File: src/rtl/oam_dma_pkg.sv
// rtl/oam_dma_pkg.sv - shared state encoding and bus addresses for the sprite DMA engine
// Purpose: types and constants imported by oam_dma.
//   dma_state_t     : engine state (3-bit)
//   ADDR_OAMDMA     : CPU register address that starts a transfer ($4014)
//   ADDR_OAMDATA    : PPU OAMDATA port written by the engine ($2004)
//   XFER_BYTES_NES  : bytes moved per transfer
package oam_dma_pkg;

  typedef enum logic [2:0] {
    DMA_IDLE  = 3'd0,
    DMA_HALT  = 3'd1,
    DMA_ALIGN = 3'd2,
    DMA_READ  = 3'd3,
    DMA_WRITE = 3'd4
  } dma_state_t;

  localparam logic [15:0] ADDR_OAMDMA    = 16'h4014;
  localparam logic [15:0] ADDR_OAMDATA   = 16'h2004;
  localparam int          XFER_BYTES_NES = 256;

endpackage

File: src/rtl/oam_dma.sv
// rtl/oam_dma.sv - NES sprite DMA engine sitting between the CPU core and the system bus
// Purpose: a CPU write to DMA_REG_ADDR stalls the core and copies XFER_BYTES bytes from
// page {val,8'h00} to OAM_PORT_ADDR. When idle the CPU bus is passed through untouched.
// Ports:
//   i_clk          system clock, one CPU cycle per rising edge
//   i_reset        asynchronous active-high reset
//   i_cpu_addr     CPU address output
//   i_cpu_wdata    CPU write data
//   i_cpu_rw       CPU direction, 1=read 0=write
//   i_bus_rdata    read data returned by the system bus
//   o_bus_addr     address driven to the system bus
//   o_bus_wdata    write data driven to the system bus
//   o_bus_rw       bus direction, 1=read 0=write
//   o_cpu_stall    CPU core must not advance this cycle
//   o_dma_active   engine owns the bus
module oam_dma
  import oam_dma_pkg::*;
#(
  parameter logic [15:0] DMA_REG_ADDR  = ADDR_OAMDMA,
  parameter logic [15:0] OAM_PORT_ADDR = ADDR_OAMDATA,
  parameter int          XFER_BYTES    = XFER_BYTES_NES
) (
  input  logic        i_clk,
  input  logic        i_reset,
  input  logic [15:0] i_cpu_addr,
  input  logic [7:0]  i_cpu_wdata,
  input  logic        i_cpu_rw,
  input  logic [7:0]  i_bus_rdata,
  output logic [15:0] o_bus_addr,
  output logic [7:0]  o_bus_wdata,
  output logic        o_bus_rw,
  output logic        o_cpu_stall,
  output logic        o_dma_active
);

  localparam logic [8:0] LAST_IDX = 9'(XFER_BYTES - 1);

  dma_state_t  r_state;
  logic        r_parity;
  logic [7:0]  r_page;
  logic [7:0]  r_latch;
  logic [8:0]  r_idx;

  logic        w_trigger;

  // Reads of the DMA register never start a transfer; only a CPU write does.
  assign w_trigger = !i_cpu_rw && (i_cpu_addr == DMA_REG_ADDR);

  always_ff @(posedge i_clk or posedge i_reset) begin
    if (i_reset) begin
      r_state  <= DMA_IDLE;
      r_parity <= 1'b0;
      r_page   <= 8'h00;
      r_idx    <= 9'd0;
      r_latch  <= 8'h00;
    end else begin
      // Free-running cycle parity; 1 marks an odd CPU cycle.
      r_parity <= ~r_parity;
      case (r_state)
        DMA_IDLE: begin
          if (w_trigger) begin
            r_page  <= i_cpu_wdata;
            r_idx   <= 9'd0;
            r_state <= DMA_HALT;
          end
        end
        // An extra dummy cycle keeps the read/write pairs on the proper cycle parity.
        DMA_HALT:  r_state <= r_parity ? DMA_ALIGN : DMA_READ;
        DMA_ALIGN: r_state <= DMA_READ;
        DMA_READ: begin
          r_latch <= i_bus_rdata;
          r_state <= DMA_WRITE;
        end
        DMA_WRITE: begin
          r_idx   <= r_idx + 9'd1;
          r_state <= (r_idx == LAST_IDX) ? DMA_IDLE : DMA_READ;
        end
        default: r_state <= DMA_IDLE;
      endcase
    end
  end

  always_comb begin
    o_bus_addr  = i_cpu_addr;
    o_bus_wdata = i_cpu_wdata;
    o_bus_rw    = i_cpu_rw;
    case (r_state)
      // Dummy cycles present the CPU address as a read so the bus sees no side effect.
      DMA_HALT, DMA_ALIGN: begin
        o_bus_rw = 1'b1;
      end
      DMA_READ: begin
        // Low byte comes only from idx[7:0]; nothing carries into the page.
        o_bus_addr  = {r_page, r_idx[7:0]};
        o_bus_wdata = r_latch;
        o_bus_rw    = 1'b1;
      end
      DMA_WRITE: begin
        o_bus_addr  = OAM_PORT_ADDR;
        o_bus_wdata = r_latch;
        o_bus_rw    = 1'b0;
      end
      default: ;
    endcase
  end

  assign o_dma_active = (r_state != DMA_IDLE);
  assign o_cpu_stall  = o_dma_active;

endmodule

File: config.mk
export PLATFORM = ihp-sg13g2
export DESIGN_NAME = oam_dma
export DESIGN_NICKNAME = d
export VERILOG_FILES = /design/src/rtl/oam_dma_pkg.sv /design/src/rtl/oam_dma.sv
export SDC_FILE = /design/constraint.sdc
export NUM_CORES = 1
export LEC_CHECK = 0
export BUFFER_PORTS_ARGS = -buffer_cell sg13g2_buf_4
export CAP_MARGIN = 30
export CORE_ASPECT_RATIO = 0.8
export CORE_MARGIN = 25
export CORE_UTILIZATION = 33
export DETAILED_ROUTE_END_ITERATION = 12
export SYNTH_ARGS = -nofsm -noshare
export SYNTH_HDL_FRONTEND = slang
export SYNTH_SLANG_ARGS = --single-unit
File: constraint.sdc
create_clock -name i_clk -period 1.5 [get_ports i_clk]
set_input_delay 0.3 -clock i_clk [delete_from_list [all_inputs] [get_ports i_clk]]
set_output_delay 0.3 -clock i_clk [all_outputs]
set_load 0.02 [all_outputs]
File: ihp-sg13g2_excerpts/config.mk
# From ihp-sg13g2/config.mk (excerpt)
# The design's config.mk overrides what is set with ?=.
export DONT_USE_CELLS += \
sg13g2_lgcp_1 \
sg13g2_sighold \
sg13g2_slgcp_1 \
sg13g2_dfrbp_2
export MIN_ROUTING_LAYER    ?= Metal2
export MAX_ROUTING_LAYER    ?= Metal5
File: ihp-sg13g2_excerpts/tech.lef
# From ihp-sg13g2/lef/sg13g2_tech.lef (excerpt)
LAYER Metal1
  TYPE ROUTING ;
  DIRECTION HORIZONTAL ;
  PITCH 0.42 ;
  WIDTH 0.16 ;
END Metal1
LAYER Metal2
  TYPE ROUTING ;
  DIRECTION VERTICAL ;
  PITCH 0.48 ;
  WIDTH 0.20 ;
END Metal2
LAYER Metal3
  TYPE ROUTING ;
  DIRECTION HORIZONTAL ;
  PITCH 0.42 ;
  WIDTH 0.20 ;
END Metal3
LAYER Metal4
  TYPE ROUTING ;
  DIRECTION VERTICAL ;
  PITCH 0.48 ;
  WIDTH 0.20 ;
END Metal4
LAYER Metal5
  TYPE ROUTING ;
  DIRECTION HORIZONTAL ;
  PITCH 0.42 ;
  WIDTH 0.20 ;
END Metal5
# From ihp-sg13g2/lef/sg13g2_stdcell.lef (excerpt)
SITE CoreSite
  CLASS CORE ;
  SIZE 0.48 BY 3.78 ;
END CoreSite
File: ihp-sg13g2_excerpts/setRC.tcl
# From ihp-sg13g2/setRC.tcl (excerpt)
# kohm/um and pF/um, for estimates until the routed wires are extracted.
set_layer_rc -layer Metal2 -resistance 2.53519E-03 -capacitance 1.69121E-04
set_layer_rc -layer Metal3 -resistance 1.54329E-03 -capacitance 1.82832E-04
set_layer_rc -layer Metal4 -resistance 6.31424E-04 -capacitance 1.66454E-04
set_layer_rc -layer Metal5 -resistance 6.84051E-04 -capacitance 8.57431E-05
set_wire_rc -signal -resistance 2.07259E-03 -capacitance 1.73072E-04
set_wire_rc -clock -resistance 2.48603E-03 -capacitance 1.44812E-04
File: ihp-sg13g2_excerpts/cells.lib
/* An excerpt, not the whole library; the values are those that the flow read. Cells: for some kinds
   of gate, the type with the most instances after synthesis of run 1. It also covers part of the
   worst setup path after synthesis of run 1. Delay tables are given for some arcs of that path, cut
   to the rows and columns near its slews and loads. Where several tables fit an arc's edges, the
   slowest sets its delay; tables that set no delay on this path are left out. Further tables are
   examples, with their first few index points only. Other cells, attributes and tables are omitted.
   */
/* ihp-sg13g2/lib/sg13g2_stdcell_typ_1p20V_25C.lib */
library (sg13g2_stdcell_typ_1p20V_25C) {
  delay_model : table_lookup;
  capacitive_load_unit (1,pf);
  leakage_power_unit : "1pW";
  time_unit : "1ns";
  voltage_unit : "1V";
  nom_temperature : 25;
  nom_voltage : 1.2;
  operating_conditions (sg13g2_stdcell_typ_1p20V_25C) {
    process : 1;
    temperature : 25;
    voltage : 1.2;
  }
  power_lut_template (POWER_7x7ds1) {
    variable_1 : input_transition_time;
    variable_2 : total_output_net_capacitance;
  }
  lu_table_template (TIMING_DELAY_7x7ds1) {
    variable_1 : input_net_transition;
    variable_2 : total_output_net_capacitance;
  }
  power_lut_template (passive_POWER_7x1ds1) {
    variable_1 : input_transition_time;
  }
  cell (sg13g2_buf_2) {
    area : 9.072;
    pin (X) {
      direction : "output";
      function : "A";
      timing () {
        related_pin : "A";
        timing_sense : positive_unate;
        timing_type : combinational;
        cell_rise (TIMING_DELAY_7x7ds1) {
          index_1 ("0.0966, 0.174");
          index_2 ("0.001, 0.0468, 0.078");
          values ( \
            "0.0935084, 0.164723, 0.20844", \
            "0.117733, 0.190429, 0.234213" \
          );
        }
        cell_fall (TIMING_DELAY_7x7ds1) {
          index_1 ("0.0186, 0.0966");
          index_2 ("0.001, 0.0468");
          values ( \
            "0.0610477, 0.122568", \
            "0.0973287, 0.160149" \
          );
        }
      }
    }
    pin (A) {
      direction : "input";
      capacitance : 0.00261926;
    }
  }
  cell (sg13g2_dfrbpq_1) {
    area : 48.9888;
    cell_leakage_power : 510.516;
    pin (Q) {
      direction : "output";
      function : "IQ";
      timing () {
        related_pin : "CLK";
        timing_sense : non_unate;
        timing_type : rising_edge;
        cell_rise (TIMING_DELAY_7x7ds1) {
          index_1 ("0.0186, 0.0966");
          index_2 ("0.001, 0.0234, 0.039");
          values ( \
            "0.156312, 0.221556, 0.264872", \
            "0.193883, 0.259702, 0.303134" \
          );
        }
      }
    }
    pin (CLK) {
      direction : "input";
      capacitance : 0.00276968;
      internal_power () {
        rise_power (passive_POWER_7x1ds1) {
          index_1 ("0.0186, 0.0966, 0.174");
          values ( \
            "0.0110468, 0.0106605, 0.0106869" \
          );
        }
      }
    }
    pin (D) {
      direction : "input";
      capacitance : 0.00141962;
    }
    pin (RESET_B) {
      direction : "input";
      capacitance : 0.00508666;
    }
    ff (IQ,IQN) {
      clear : "RESET_B'";
      clocked_on : "CLK";
      next_state : "D";
    }
  }
  cell (sg13g2_inv_1) {
    area : 5.4432;
    cell_leakage_power : 63.0032;
    pin (Y) {
      direction : "output";
      function : "!(A)";
    }
    pin (A) {
      direction : "input";
      capacitance : 0.00286745;
    }
  }
  cell (sg13g2_mux2_1) {
    area : 18.144;
    cell_leakage_power : 246.339;
    pin (X) {
      direction : "output";
      function : "(!S*A0)+(S*A1)";
      timing () {
        related_pin : "S";
        timing_sense : negative_unate;
        timing_type : combinational;
        when : "(A0 * !A1)";
        cell_fall (TIMING_DELAY_7x7ds1) {
          index_1 ("0.0186, 0.0966");
          index_2 ("0.001, 0.0234");
          values ( \
            "0.138607, 0.204684", \
            "0.171992, 0.237997" \
          );
        }
      }
      internal_power () {
        related_pin : "S";
        rise_power (POWER_7x7ds1) {
          index_1 ("0.0186, 0.0966");
          index_2 ("0.001, 0.0234");
          values ( \
            "0.00907677, 0.00945737", \
            "0.00898543, 0.00934673" \
          );
        }
      }
    }
    pin (A0) {
      direction : "input";
      capacitance : 0.00278055;
    }
    pin (A1) {
      direction : "input";
      capacitance : 0.00288461;
    }
    pin (S) {
      direction : "input";
      capacitance : 0.00505031;
    }
  }
  cell (sg13g2_nand2_1) {
    area : 7.2576;
    cell_leakage_power : 81.2456;
    pin (Y) {
      direction : "output";
      function : "!(A*B)";
    }
    pin (A) {
      direction : "input";
      capacitance : 0.00288593;
    }
    pin (B) {
      direction : "input";
      capacitance : 0.00297812;
    }
  }
  cell (sg13g2_nand3b_1) {
    area : 12.7008;
    pin (Y) {
      direction : "output";
      function : "!(!A_N*B*C)";
      timing () {
        related_pin : "B";
        timing_sense : negative_unate;
        timing_type : combinational;
        cell_fall (TIMING_DELAY_7x7ds1) {
          index_1 ("0.0966, 0.174");
          index_2 ("0.001, 0.0234");
          values ( \
            "0.0810279, 0.225939", \
            "0.0980159, 0.25704" \
          );
        }
      }
    }
    pin (A_N) {
      direction : "input";
      capacitance : 0.00222256;
    }
    pin (B) {
      direction : "input";
      capacitance : 0.00297309;
    }
    pin (C) {
      direction : "input";
      capacitance : 0.00298984;
    }
  }
  cell (sg13g2_o21ai_1) {
    area : 9.072;
    cell_leakage_power : 126.64;
    pin (Y) {
      direction : "output";
      function : "!((A1+A2)*B1)";
      timing () {
        related_pin : "B1";
        timing_sense : negative_unate;
        timing_type : combinational;
        when : "(!A1 * A2)";
        cell_rise (TIMING_DELAY_7x7ds1) {
          index_1 ("0.0186, 0.0966, 0.174");
          index_2 ("0.001, 0.0234, 0.039");
          values ( \
            "0.0262113, 0.103863, 0.156151", \
            "0.049992, 0.147256, 0.200681", \
            "0.0625123, 0.18345, 0.241251" \
          );
        }
      }
    }
    pin (A1) {
      direction : "input";
      capacitance : 0.00337155;
    }
    pin (A2) {
      direction : "input";
      capacitance : 0.0033406;
    }
    pin (B1) {
      direction : "input";
      capacitance : 0.00320963;
    }
  }
}
Word level (Yosys, flattened, before mapping)
Index checks and enable logic that the tools add are counted.
- input bits: 35
- bits in registers: 29
- reduce and logical (&&, ||, !) cells: 9
- muxes and demuxes: 9
- add/subtract/negate cells: 1
- bitwise operators: 1
- equal/unequal tests: 7
- operators by type and width (operator ; count):
    $pmux W16 S2 ; 1
    $pmux W9 S2 ; 1
    $eq A16 B15 Y1 const B ; 1
    $pmux W3 S5 ; 1
    $add A9 B1 Y9 const B ; 1
    $eq A9 B8 Y1 const B ; 1
    $mux W9 ; 1
    $mux W8 ; 1
    $eq A3 B2 Y1 const B ; 2
    $reduce_and A2 Y1 ; 2
    $eq A3 B1 Y1 const B ; 1
    $eq A3 B3 Y1 const B ; 1
    $logic_not A3 Y1 ; 1
    $mux W3 ; 1
    $reduce_bool A3 Y1 ; 1
    $reduce_or A3 Y1 ; 1
    $mux W2 ; 1
    $ne A2 B2 Y1 const B ; 1
    $pmux W1 S2 ; 1
    $reduce_bool A2 Y1 ; 1
    $reduce_or A2 Y1 ; 1
    $logic_and A1 B1 Y1 ; 1
    $logic_not A1 Y1 ; 1
    $mux W1 ; 1
    $not A1 Y1 ; 1

Logic depth before layout (Yosys ltp)
Gate-level depths: netlist of run 1.
- depth in word-level cells: 4
- gate-level depth with buffers: 8
- depth with buffers taken out: 4

Least setup slack after synthesis of run 1
Ideal clock, no wire load.
- path kind: register to output
- from: register r_state[0]
- to: output o_bus_wdata[3]
- slack: 0.103 ns
- data required time: 1.200 ns
- cell stages (with the launch flop): 8
- arrival: 1.097 ns
- cells stage by stage: dfrbpq_1 > buf_1 > nand3b_1 > buf_2 > o21ai_1 > buf_1 > buf_2 > mux2_1
- longest elaborated chain between the ends: 3
- elaborated cells on any way between the ends: 4
- those cells by class: 2 x eq/ne; 1 x mux; 1 x reduce/logical
- ends and longest elaborated chain (element ; line ; RTL):
    start: declaration ; oam_dma.sv:38 ; dma_state_t r_state;
    start signal: assignment ; oam_dma.sv:68 ; DMA_HALT: r_state <= r_parity ? DMA_ALIGN : DMA_READ;
    start signal: assignment ; oam_dma.sv:76 ; r_state <= (r_idx == LAST_IDX) ? DMA_IDLE : DMA_READ;
    $eq A3 B3 Y1 / $eq A3 B2 Y1 (equally long branches) ; oam_dma.sv:87 ; case (r_state)
    $reduce_or A2 Y1 (no line) * ; n/a ;
    $mux W8 * ; oam_dma.sv:87 ;
    end: declaration ; oam_dma.sv:30 ; output logic [7:0] o_bus_wdata,
Every way passes the cells marked *; elsewhere a longest branch is shown, timed or not.

Final worst setup path of run 1
- from: register r_state[0]
- to: output o_bus_wdata[2]
The elaborated chain is that of the path after synthesis.

The excerpt's cells in the synthesized netlist of run 1
- instances and area (library cell ; count ; area of all instances (sq um)):
    dfrbpq_1 ; 29 ; 1420.7
    o21ai_1 ; 29 ; 263.1
    nand2_1 ; 29 ; 210.5
    mux2_1 ; 27 ; 489.9
    inv_1 ; 21 ; 114.3
    nand3b_1 ; 3 ; 38.1
    buf_2 ; 3 ; 27.2
    types not in the excerpt (17) ; 67 ; 640.3
    total ; 208 ; 3204.1

Slew, load and delay along the worst setup path after synthesis of run 1
Ideal clock, no wire load.
- path kind: register to output
- launch clock arrival: 0.0000 ns
- arc by arc (library cell ; arc ; edges ; slew at the input (ns) ; output load (pF) ; cell delay (ns) ; arrival at the output (ns)):
    dfrbpq_1 ; CLK -> Q ; rise -> rise ; 0.0000 ; 0.0023 ; 0.1511 ; 0.1511
    buf_1 ; A -> X ; rise -> rise ; 0.0221 ; 0.0280 ; 0.1296 ; 0.2807
    nand3b_1 ; B -> Y ; rise -> fall ; 0.1221 ; 0.0026 ; 0.0971 ; 0.3778
    buf_2 ; A -> X ; fall -> fall ; 0.0604 ; 0.0460 ; 0.1416 ; 0.5194
    o21ai_1 ; B1 -> Y ; fall -> rise ; 0.0811 ; 0.0023 ; 0.0507 ; 0.5701
    buf_1 ; A -> X ; rise -> rise ; 0.0639 ; 0.0253 ; 0.1404 ; 0.7105
    buf_2 ; A -> X ; rise -> rise ; 0.1117 ; 0.0405 ; 0.1599 ; 0.8704
    mux2_1 ; S -> X ; rise -> fall ; 0.0929 ; 0.0200 ; 0.2264 ; 1.0968
- arrival: 1.0968 ns
- data required time: 1.2000 ns
- slack: 0.1032 ns

==> results of run 1 <==
final cells by class:
cell class	count	area, µm²	area share
Clock buffer	9	130.6	0.02942
Clock inverter	3	16.33	0.003678
Inverter	21	119.8	0.02697
Multi-Input combinational cell	144	1562	0.3519
Sequential cell	29	1424	0.3208
Timing Repair Buffer	94	1187	0.2673
worst register-to-register path, stage delays in order (launching register included):
cell,delay (ps)
dfrbpq_1,200
buf_1,140
nor2_1,190
nand2_1,180
nor3_2,100
buf_2,170
mux2_1,190
kinds of logic after synthesis:
family | count (synthesis) | synth area share
AOI/OAI and AO/OA | 42 | 0.1262
xor gates and xnor gates | 1 | 0.004530
buffers and inverters | 35 | 0.06909
DFF | 29 | 0.4434
muxes | 27 | 0.1529
and+or+nand+nor | 74 | 0.2039
flip-flops by register name (all words and copies together) (netlist names):
register / count
r_page: 8
r_state: 3
r_idx: 9
r_latch: 8
r_parity: 1
cells in the final DEF (no fill, tap or decap):
master,synthesis,routed
mux2_1,27,27
buf_4,0,71
nand2b_1,2,2
a21oi_1,6,6
nor2_1,9,9
xnor2_1,1,1
dfrbpq_2,0,2
nand4_1,2,2
nor3_2,1,1
buf_1,11,26
buf_2,3,3
o21ai_1,29,29
inv_4,0,1
dfrbpq_1,29,27
nand3_1,6,6
inv_1,21,23
and2_1,5,5
nand2_1,29,29
and4_1,2,2
buf_8,0,3
nor4_2,1,1
nand3b_1,3,3
a221oi_1,3,3
or2_1,1,1
nor2b_1,4,4
nor3_1,8,8
or4_1,1,1
a22oi_1,4,4
per-layer routing:
layer,GRT usage,vias up,routed length [µm]
Metal4,0,0,116
Metal1,-,917,-
Metal3,0.09301,29,4024
Metal2,0.1159,812,4038
Metal5,0,-,0
power by group through the flow:
stage | combinational [mW] | clock (mW) | sequential, mW
floorplan | 0.0322 | 0 | 1.04
global placement | 0.106 | 0 | 1.04
detailed placement | 0.107 | 0 | 1.04
CTS | 0.107 | 0.435 | 1.03
global route | 0.115 | 0.469 | 1.03
finish | 0.106 | 0.427 | 1.03
worst min path at each step:
stage | cells after the start | to | slack (ps)
floorplan | 1 | r_parity | 220
CTS | 2 | r_latch[2] | 250
finish | 1 | r_parity | 260
detailed placement | 1 | r_parity | 260
global route | 2 | r_latch[2] | 230
global placement | 1 | r_parity | 270
cells in the mapped netlist (all sizes together), types with 2 or more instances:
master / count / share of area
mux2: 27 / 0.15
a221oi: 3 / 0.014
nor2: 9 / 0.020
inv: 21 / 0.036
nand4: 2 / 0.0068
o21ai: 29 / 0.082
nor2b: 4 / 0.011
nand2: 29 / 0.066
nand3: 6 / 0.017
nand3b: 3 / 0.012
a22oi: 4 / 0.014
buf: 14 / 0.033
and4: 2 / 0.0091
nand2b: 2 / 0.0057
nor3: 9 / 0.028
dfrbpq: 29 / 0.44
a21oi: 6 / 0.017
and2: 5 / 0.014
stage by stage:
| stage | setup slack, ps | cells | hold slack (ps) |
|---|---|---|---|
| floorplan | 103.2 | 208 | 224.0 |
| global placement | 133.4 | 282 | 268.1 |
| detailed placement | 97.84 | 282 | 260.1 |
| CTS | 8.763 | 299 | 251.2 |
| global route | -15.39 | 300 | 229.7 |
| finish | 69.20 | 300 | 262.6 |
what timing repair did:
action / 4_1_cts / 5_1_grt
endpoints found under the setup margin: 24 / 21
resized for setup: 7 / 5
setup buffers: 5 / 1
hold buffers: 0 / 0
pin swaps: 3 / 2
==> results.json, run 1 <==
{
  "status": "completed",
  "viasPerCell": 5.860,
  "crit_buf_inv": 3,
  "reg2reg_depth": 6,
  "end_kind": "output port",
  "rows": 22,
  "grtUsageTotal": 0.05168,
  "share_seq_of_total_power": 0.659,
  "antenna_left": 0,
  "cts.sinks": 29,
  "fin_area_um2": 4440,
  "start_kind": "register",
  "utilization": 0.4878,
  "drv_fanout": 0,
  "drt-initial-drc-count": 105,
  "p_int_mw": 1.316,
  "dominantRegCellSynth": "dfrbpq_1",
  "place_congestion": 0.5762,
  "grt_start_max_net_pins": 9,
  "antenna_cells": 0,
  "crit_path_end": "o_bus_wdata[2]",
  "drive_above_1_share": 0.2733,
  "slew_violations": 0,
  "yosysUniqueCellTypes": 24,
  "cp_cell_sequence": "nand3b_1, o21ai_1, buf_2, buf_4, mux2_1, buf_4",
  "startpoint": "r_state[0]",
  "initial_core_util": 0.3521,
  "wire_per_inst_um": 27.27,
  "finClkSkew_ps": 6.319,
  "area_growth_pct": 38.56,
  "cts_tree": "built",
  "cts_buffers": 9,
  "syn_inst": 208,
  "max_slew_margin": 0.9008,
  "dp_hpwl_um": 6556,
  "required_ps": 1200,
  "power.total_mw": 1.562,
  "clock-root-buffer": "buf_4",
  "finalCritPeriodShare": 0.9539,
  "cts_buffer_depth": 2,
  "clkTransAtPathRegs_ps": 40,
  "finalCriticalPeriod_ps": 1431,
  "nNetsFinal": 334,
  "hold_viol_final": 0,
  "fillers": 534,
  "rr_startpoint": "r_state[0]",
  "critPathSlowestCell": "dfrbpq_1",
  "portBuffers": 61,
  "grt_setup_unrepaired": "yes",
  "core_um2": 9101,
  "cpMostUsedCell": "buf_4",
  "grt_pass1_wl_um": 12630,
  "drt-total-wl_um": 8180,
  "insertion_delay_ps": 230,
  "power.leakage_nw": 322.8,
  "synth_seq_cells": 29,
  "yosysSeqAreaShare": 0.4434,
  "worstMarginPinSlew_ps": 248.8,
  "hold_path_class": "register to register",
  "r2r-end": "r_page[7]",
  "cp.depth": 6,
  "tap_cells": 0,
  "grt_pass1_vias": 1846,
  "swShare": 0.1575,
  "htree_num_levels": 3,
  "grt.overflow.total": 0,
  "timing.fmax_mhz": 698.9,
  "die_h_um": 138.1,
  "antenna_found_initial": 0,
  "die_area_um2": 22130,
  "drc_errors": 0,
  "p_clk_frac": 0.274,
  "finalSetupTns_ps": 0,
  "syn_area_um2": 3204,
  "worstSetupPathType": "register to output port",
  "ios": 62,
  "cap_violations": 0,
  "regToRegSetupSlack_ps": 220,
  "setup_viol": 0,
  "worstPathArrival_ps": 1130,
  "dpl_cell_area_um2": 4197,
  "critPathMaxFanout": 8,
  "syn-num-nets": 243,
  "critPathMaxStageDelay_ps": 210,
  "power.density_nw_per_um2": 351.8,
  "dr_total_vias": 1758,
  "avgSynthCellArea_um2": 15.40,
  "die_w_um": 160.2,
  "critPathTopFamily": "buffers and inverters",
  "peakVddDrop_mv": 3.451,
  "worstHoldStart": "r_parity",
  "drtPass1Iterations": 4,
  "p_comb_frac": 0.068,
  "p_switching_mw": 0.2460,
  "ys_warn_count": 1
}
(Power assumes the default switching activity.)
==> inputs of run 2 (changes only) <==
--- a/config.mk
+++ b/config.mk
@@ -11,6 +11,7 @@
 export CORE_MARGIN = 25
 export CORE_UTILIZATION = 33
 export DETAILED_ROUTE_END_ITERATION = 12
+export PLACE_DENSITY = 0.54
 export SYNTH_ARGS = -nofsm -noshare
 export SYNTH_HDL_FRONTEND = slang
 export SYNTH_SLANG_ARGS = --single-unit
==> constraint.sdc (replaced) <==
create_clock -name i_clk -period 1.6 [get_ports i_clk]
set_input_delay 0.32 -clock i_clk [delete_from_list [all_inputs] [get_ports i_clk]]
set_output_delay 0.32 -clock i_clk [all_outputs]
set_load 0.02 [all_outputs]
==> run 2 against run 1 <==
Routed wire length is 1.1% higher. Sequential share of layout area is 0.36 points higher. Largest power group unchanged. Cell count decreased by 0.67%.
==> results.json, run 2 (synthesis gave the netlist of run 1 again) <==
{
  "dr_wl_metal4_um": 155,
  "viasPerCell": 5.671,
  "grt_pass1_vias": 1830,
  "insertion_delay_ps": 230,
  "grt_setup_unrepaired": "yes",
  "finalCriticalPeriod_ps": 1520,
  "worstMarginPinSlew_ps": 372.0,
  "hold_path_class": "register to register",
  "rr_startpoint": "r_state[1]",
  "peakVddDrop_mv": 4.415,
  "wl_metal3_um": 3631,
  "critPathMaxFanout": 8,
  "dp_hpwl_um": 6869,
  "grtUsageTotal": 0.05195,
  "cts.sinks": 29,
  "max_slew_margin": 0.8517,
  "tap_cells": 0,
  "finClkSkew_ps": 3.794,
  "startpoint": "r_state[2]",
  "top_regs": "r_idx (9), r_latch (8), r_page (8)",
  "worstPathArrival_ps": 1200,
  "metal2_length_um": 4483,
  "finalCritPeriodShare": 0.9503,
  "drc_errors": 0,
  "dr_total_vias": 1690,
  "grt_start_max_net_pins": 9,
  "power.density_nw_per_um2": 332.4,
  "cts_tree": "built",
  "final_cell_mix": "buf_4 (73), o21ai_1 (29), nand2_1 (29), dfrbpq_1 (28), mux2_1 (27)",
  "power.total_mw": 1.458,
  "r2r-end": "r_page[6]",
  "setup_viol": 0,
  "top_layer": "Metal4",
  "initial_core_util": 0.3521,
  "antenna_cells": 0,
  "reg2reg_depth": 6,
  "regMostFlops": "r_idx",
  "drt-total-wl_um": 8270,
  "die_area_um2": 22130,
  "place_congestion": 0.5202,
  "crit_path_end": "o_bus_wdata[3]",
  "clkTransAtPathRegs_ps": 40,
  "drt-initial-drc-count": 45,
  "worstSetupPathType": "register to output port",
  "dpl_cell_area_um2": 4189,
  "timing.fmax_mhz": 657.7,
  "grt_pass1_wl_um": 12410,
  "power.leakage_nw": 323.7,
  "antenna_left": 0,
  "grt.overflow.total": 0,
  "whs_ps": 241.6,
  "end_kind": "output port",
  "worstHoldStart": "r_parity",
  "drive_above_1_share": 0.2685,
  "area_growth_pct": 36.86,
  "fin_area_um2": 4385,
  "antenna_found_initial": 0,
  "portBuffers": 61,
  "slew_violations": 0,
  "core_um2": 9101,
  "start_kind": "register",
  "die_w_um": 160.2,
  "cts_buffers": 9,
  "regToRegSetupSlack_ps": 340,
  "htree_num_levels": 3,
  "hold_buffers": 0,
  "clock-root-buffer": "buf_4",
  "layout_commonest_cell": "buf_4",
  "drv_fanout": 0,
  "cap_violations": 0,
  "status": "completed",
  "cts_buffer_depth": 2,
  "nNetsFinal": 332,
  "drtPass1Iterations": 4,
  "required_ps": 1280,
  "largest_reg_flops": 9,
  "ios": 62,
  "hold_viol_final": 0,
  "wire_per_inst_um": 27.75,
  "rows": 22,
  "die_h_um": 138.1
}
==> run 2: changes by cell type in the layout (fill, tap and decap cells not counted) <==
cell and delta:
buf_4 +2, dfrbpq_1 +1, dfrbpq_2 -1, inv_4 -1, buf_8 -3, buf_1 -1
inv_2 +1
==> run 2: final cells by class <==
| type | count | area (µm²) |
|---|---|---|
| clock buffer | 9 | 130.6 |
| clock inverter | 3 | 16.33 |
| fill | 552 | 4716 |
| inverter | 21 | 116.1 |
| multi-input combinational | 144 | 1562 |
| sequential | 29 | 1422 |
| timing repair buffer | 92 | 1138 |
==> run 2: worst min-delay path by stage <==
| stage | end | depth (start not counted) |
|---|---|---|
| 3_3_place_gp | r_parity | 1 |
| 2_1_floorplan | r_parity | 1 |
| 5_1_grt | r_latch[3] | 2 |
| 3_5_place_dp | r_parity | 1 |
| 4_1_cts | r_parity | 1 |
| 6_report | r_parity | 1 |
==> run 2: through the flow <==
stage / instances / setup slack [ps] / util / setup TNS, ps
3_5_place_dp: 283 / 141.0 / 0.4603 / 0
5_1_grt: 298 / -7.818 / 0.4819 / -23.93
3_3_place_gp: 283 / 157.3 / 0.4603 / 0
2_1_floorplan: 208 / 183.2 / - / 0
6_report: 298 / 79.54 / 0.4819 / 0
4_1_cts: 295 / -29.27 / 0.4769 / -139.0
==> run 2: metal layers <==
metal / vias to the layer above / global-route usage
Metal5: - / 0
Metal2: 753 / 0.1306
Metal4: 0 / 0
Metal1: 911 / -
Metal3: 26 / 0.08255
==> run 2: power by group <==
part,total [mW],switching (mW),internal [mW]
Sequential,0.964,0.00321,0.961
Clock,0.393,0.182,0.211
Combinational,0.100,0.0385,0.0619
Total,1.46,0.224,1.23
==> run 2: worst max-delay path, cell delays in order (launching register included) <==
cell and delay, ps:
dfrbpq_1 200, nand3b_1 190, o21ai_1 70, buf_2 120, buf_4 130, mux2_1 170
buf_4 90
==> run 2: timing repair <==
action / 4_1_cts / 5_1_grt
pin swaps: 0 / 2
endpoints found under the setup margin: 12 / 24
resized for setup: 2 / 6
setup buffers: 0 / 3
==> inputs of run 3 (changes only) <==
--- a/config.mk
+++ b/config.mk
@@ -10,8 +10,9 @@
 export CORE_ASPECT_RATIO = 0.8
 export CORE_MARGIN = 25
 export CORE_UTILIZATION = 33
+export CTS_BUF_LIST = sg13g2_buf_8 sg13g2_buf_16
 export DETAILED_ROUTE_END_ITERATION = 12
-export PLACE_DENSITY = 0.54
+export PLACE_DENSITY_LB_ADDON = 0.1
 export SYNTH_ARGS = -nofsm -noshare
 export SYNTH_HDL_FRONTEND = slang
 export SYNTH_SLANG_ARGS = --single-unit
==> run 3 against run 2 <==
Global-route usage decreased by 0.075 points. Non-clock buffer count decreased by 5. Sequential power about the same. Clock-buffer cell count unchanged. Critical path depth decreased by 1. Largest power group unchanged.
==> results.json, run 3 (synthesis gave the netlist of run 1 again) <==
{
  "drc_errors": 0,
  "tap_cells": 0,
  "core_um2": 9101,
  "final_cell_mix": "buf_4 (62), o21ai_1 (29), nand2_1 (29), dfrbpq_1 (28), mux2_1 (27)",
  "rows": 22,
  "end_kind": "output port",
  "timing.fmax_mhz": 669.8,
  "cap_violations": 0,
  "critPathTopFamily": "buffers and inverters",
  "rr_startpoint": "r_state[2]",
  "htree_num_levels": 3,
  "drtPass1Iterations": 4,
  "dp_hpwl_um": 6547,
  "portBuffers": 61,
  "hold_path_class": "register to register",
  "hold_path_end": "r_parity",
  "place_congestion": 0.5380,
  "wl_metal3_um": 3776,
  "worstHoldStart": "r_parity",
  "drt-total-wl_um": 8032,
  "antenna_found_initial": 0,
  "drv_fanout": 0,
  "dr_total_vias": 1625,
  "peakVddDrop_mv": 4.854,
  "cts.sinks": 29,
  "grtUsageTotal": 0.05120,
  "reg2reg_depth": 6,
  "top_regs": "r_idx (9), r_latch (8), r_page (8)",
  "hold_viol_final": 0,
  "largest_reg_flops": 9,
  "instances_no_fill": 293,
  "power.leakage_nw": 321.5,
  "dr_wl_metal4_um": 12,
  "crit_buf_inv": 2,
  "critPathMaxStageDelay_ps": 210,
  "hold_buffers": 0,
  "start_kind": "register",
  "worstSetupPathType": "register to output port",
  "wire_per_inst_um": 27.41,
  "regToRegSetupSlack_ps": 320,
  "viasPerCell": 5.546,
  "hold_path_depth": 1,
  "top_layer": "Metal4",
  "nNetsFinal": 327,
  "slew_violations": 0,
  "cts_tree": "built",
  "clock-root-buffer": "buf_8",
  "die_area_um2": 22130,
  "grt.overflow.total": 0,
  "grt_pass1_vias": 1763,
  "drive_above_1_share": 0.2594,
  "critPathSlowestCell": "dfrbpq_2",
  "setup_viol": 0,
  "finClkSkew_ps": 1.874,
  "antenna_cells": 0,
  "clkTransAtPathRegs_ps": 20,
  "grt_pass1_wl_um": 12300,
  "max_slew_margin": 0.8860,
  "grt_start_max_net_pins": 9,
  "layout_commonest_cell": "buf_4",
  "regMostFlops": "r_idx",
  "critPathMaxFanout": 8,
  "die_w_um": 160.2,
  "initial_core_util": 0.3521,
  "finalSetupTns_ps": 0,
  "status": "completed",
  "worstPathArrival_ps": 1170,
  "r2r-end": "r_page[6]",
  "metal2_length_um": 4243,
  "finalCriticalPeriod_ps": 1493,
  "cts_buffer_depth": 2,
  "cts_buffers": 9,
  "worstMarginPinSlew_ps": 285.8,
  "die_h_um": 138.1,
  "drt-initial-drc-count": 48,
  "finalCritPeriodShare": 0.9331,
  "cp_cell_sequence": "or2_1, o21ai_1, buf_1, mux2_1, buf_4",
  "required_ps": 1280,
  "grt_setup_unrepaired": "no",
  "power.density_nw_per_um2": 385.4,
  "insertion_delay_ps": 170,
  "area_growth_pct": 37.71,
  "placedCellCount": 281,
  "ios": 62,
  "antenna_left": 0
}
==> run 3: changes by cell type in the layout (fill, tap and decap cells not counted) <==
cell,delta
inv_1,+1
buf_2,-1
buf_4,-11
buf_8,+9
inv_2,-1
buf_1,-2
==> run 3: what timing repair did <==
action,in CTS,in global routing
setup buffers,0,0
setup endpoints to repair,0,13
gates resized for setup,0,4
==> run 3: worst max-delay path by stage <==
stage / from / end / slack [ps] / depth (start not counted)
3_5_place_dp: i_cpu_addr[10] / r_idx[8] / 200 / 7
6_report: r_state[1] / o_bus_wdata[2] / 110 / 5
5_1_grt: r_state[1] / o_bus_wdata[2] / 30 / 5
3_3_place_gp: i_cpu_addr[10] / r_idx[1] / 210 / 7
4_1_cts: r_state[1] / o_bus_addr[14] / 10 / 6
2_1_floorplan: r_state[0] / o_bus_wdata[3] / 180 / 7
==> run 3: stage by stage <==
stage               total power, mW  setup WS (ps)  cell area, µm²  hold slack [ps]    util
floorplan                     1.002          183.2            3204            224.0       -
global placement              1.073          211.9            4173            238.1  0.4585
detailed placement            1.073          198.1            4173            233.3  0.4585
CTS                           1.710          12.04            4402            241.2  0.4837
global route                  1.754          28.69            4413            252.7  0.4848
finish                        1.701          107.0            4413            238.2  0.4848
==> run 3: area by class of cell <==
cell class                      instances  area [µm²]
Fill cell                             558        4688
Clock inverter                          3       16.33
Sequential cell                        29        1422
Inverter                               21       114.3
Multi-Input combinational cell        144        1562
Clock buffer                            9       212.3
Timing Repair Buffer                   87        1085
==> run 3: report_power, final <==
part           internal (mW)  total (mW)  switching (mW)
sequential             0.964       0.967         0.00333
clock                  0.417       0.635           0.218
combinational         0.0615      0.0991          0.0375
total                   1.44        1.70           0.259
==> run 3: metal layers <==
layer / GRT usage / vias to the layer above
Metal1: - / 902
Metal2: 0.1255 / 717
Metal3: 0.08380 / 6
Metal4: 0 / 0
Metal5: 0 / -
==> run 3: worst reg2reg max path, stage by stage, from the launching register on <==
cell	delay [ps]
dfrbpq_1	230
inv_1	60
buf_1	190
nand2_1	210
nor3_2	100
buf_2	180
mux2_1	190
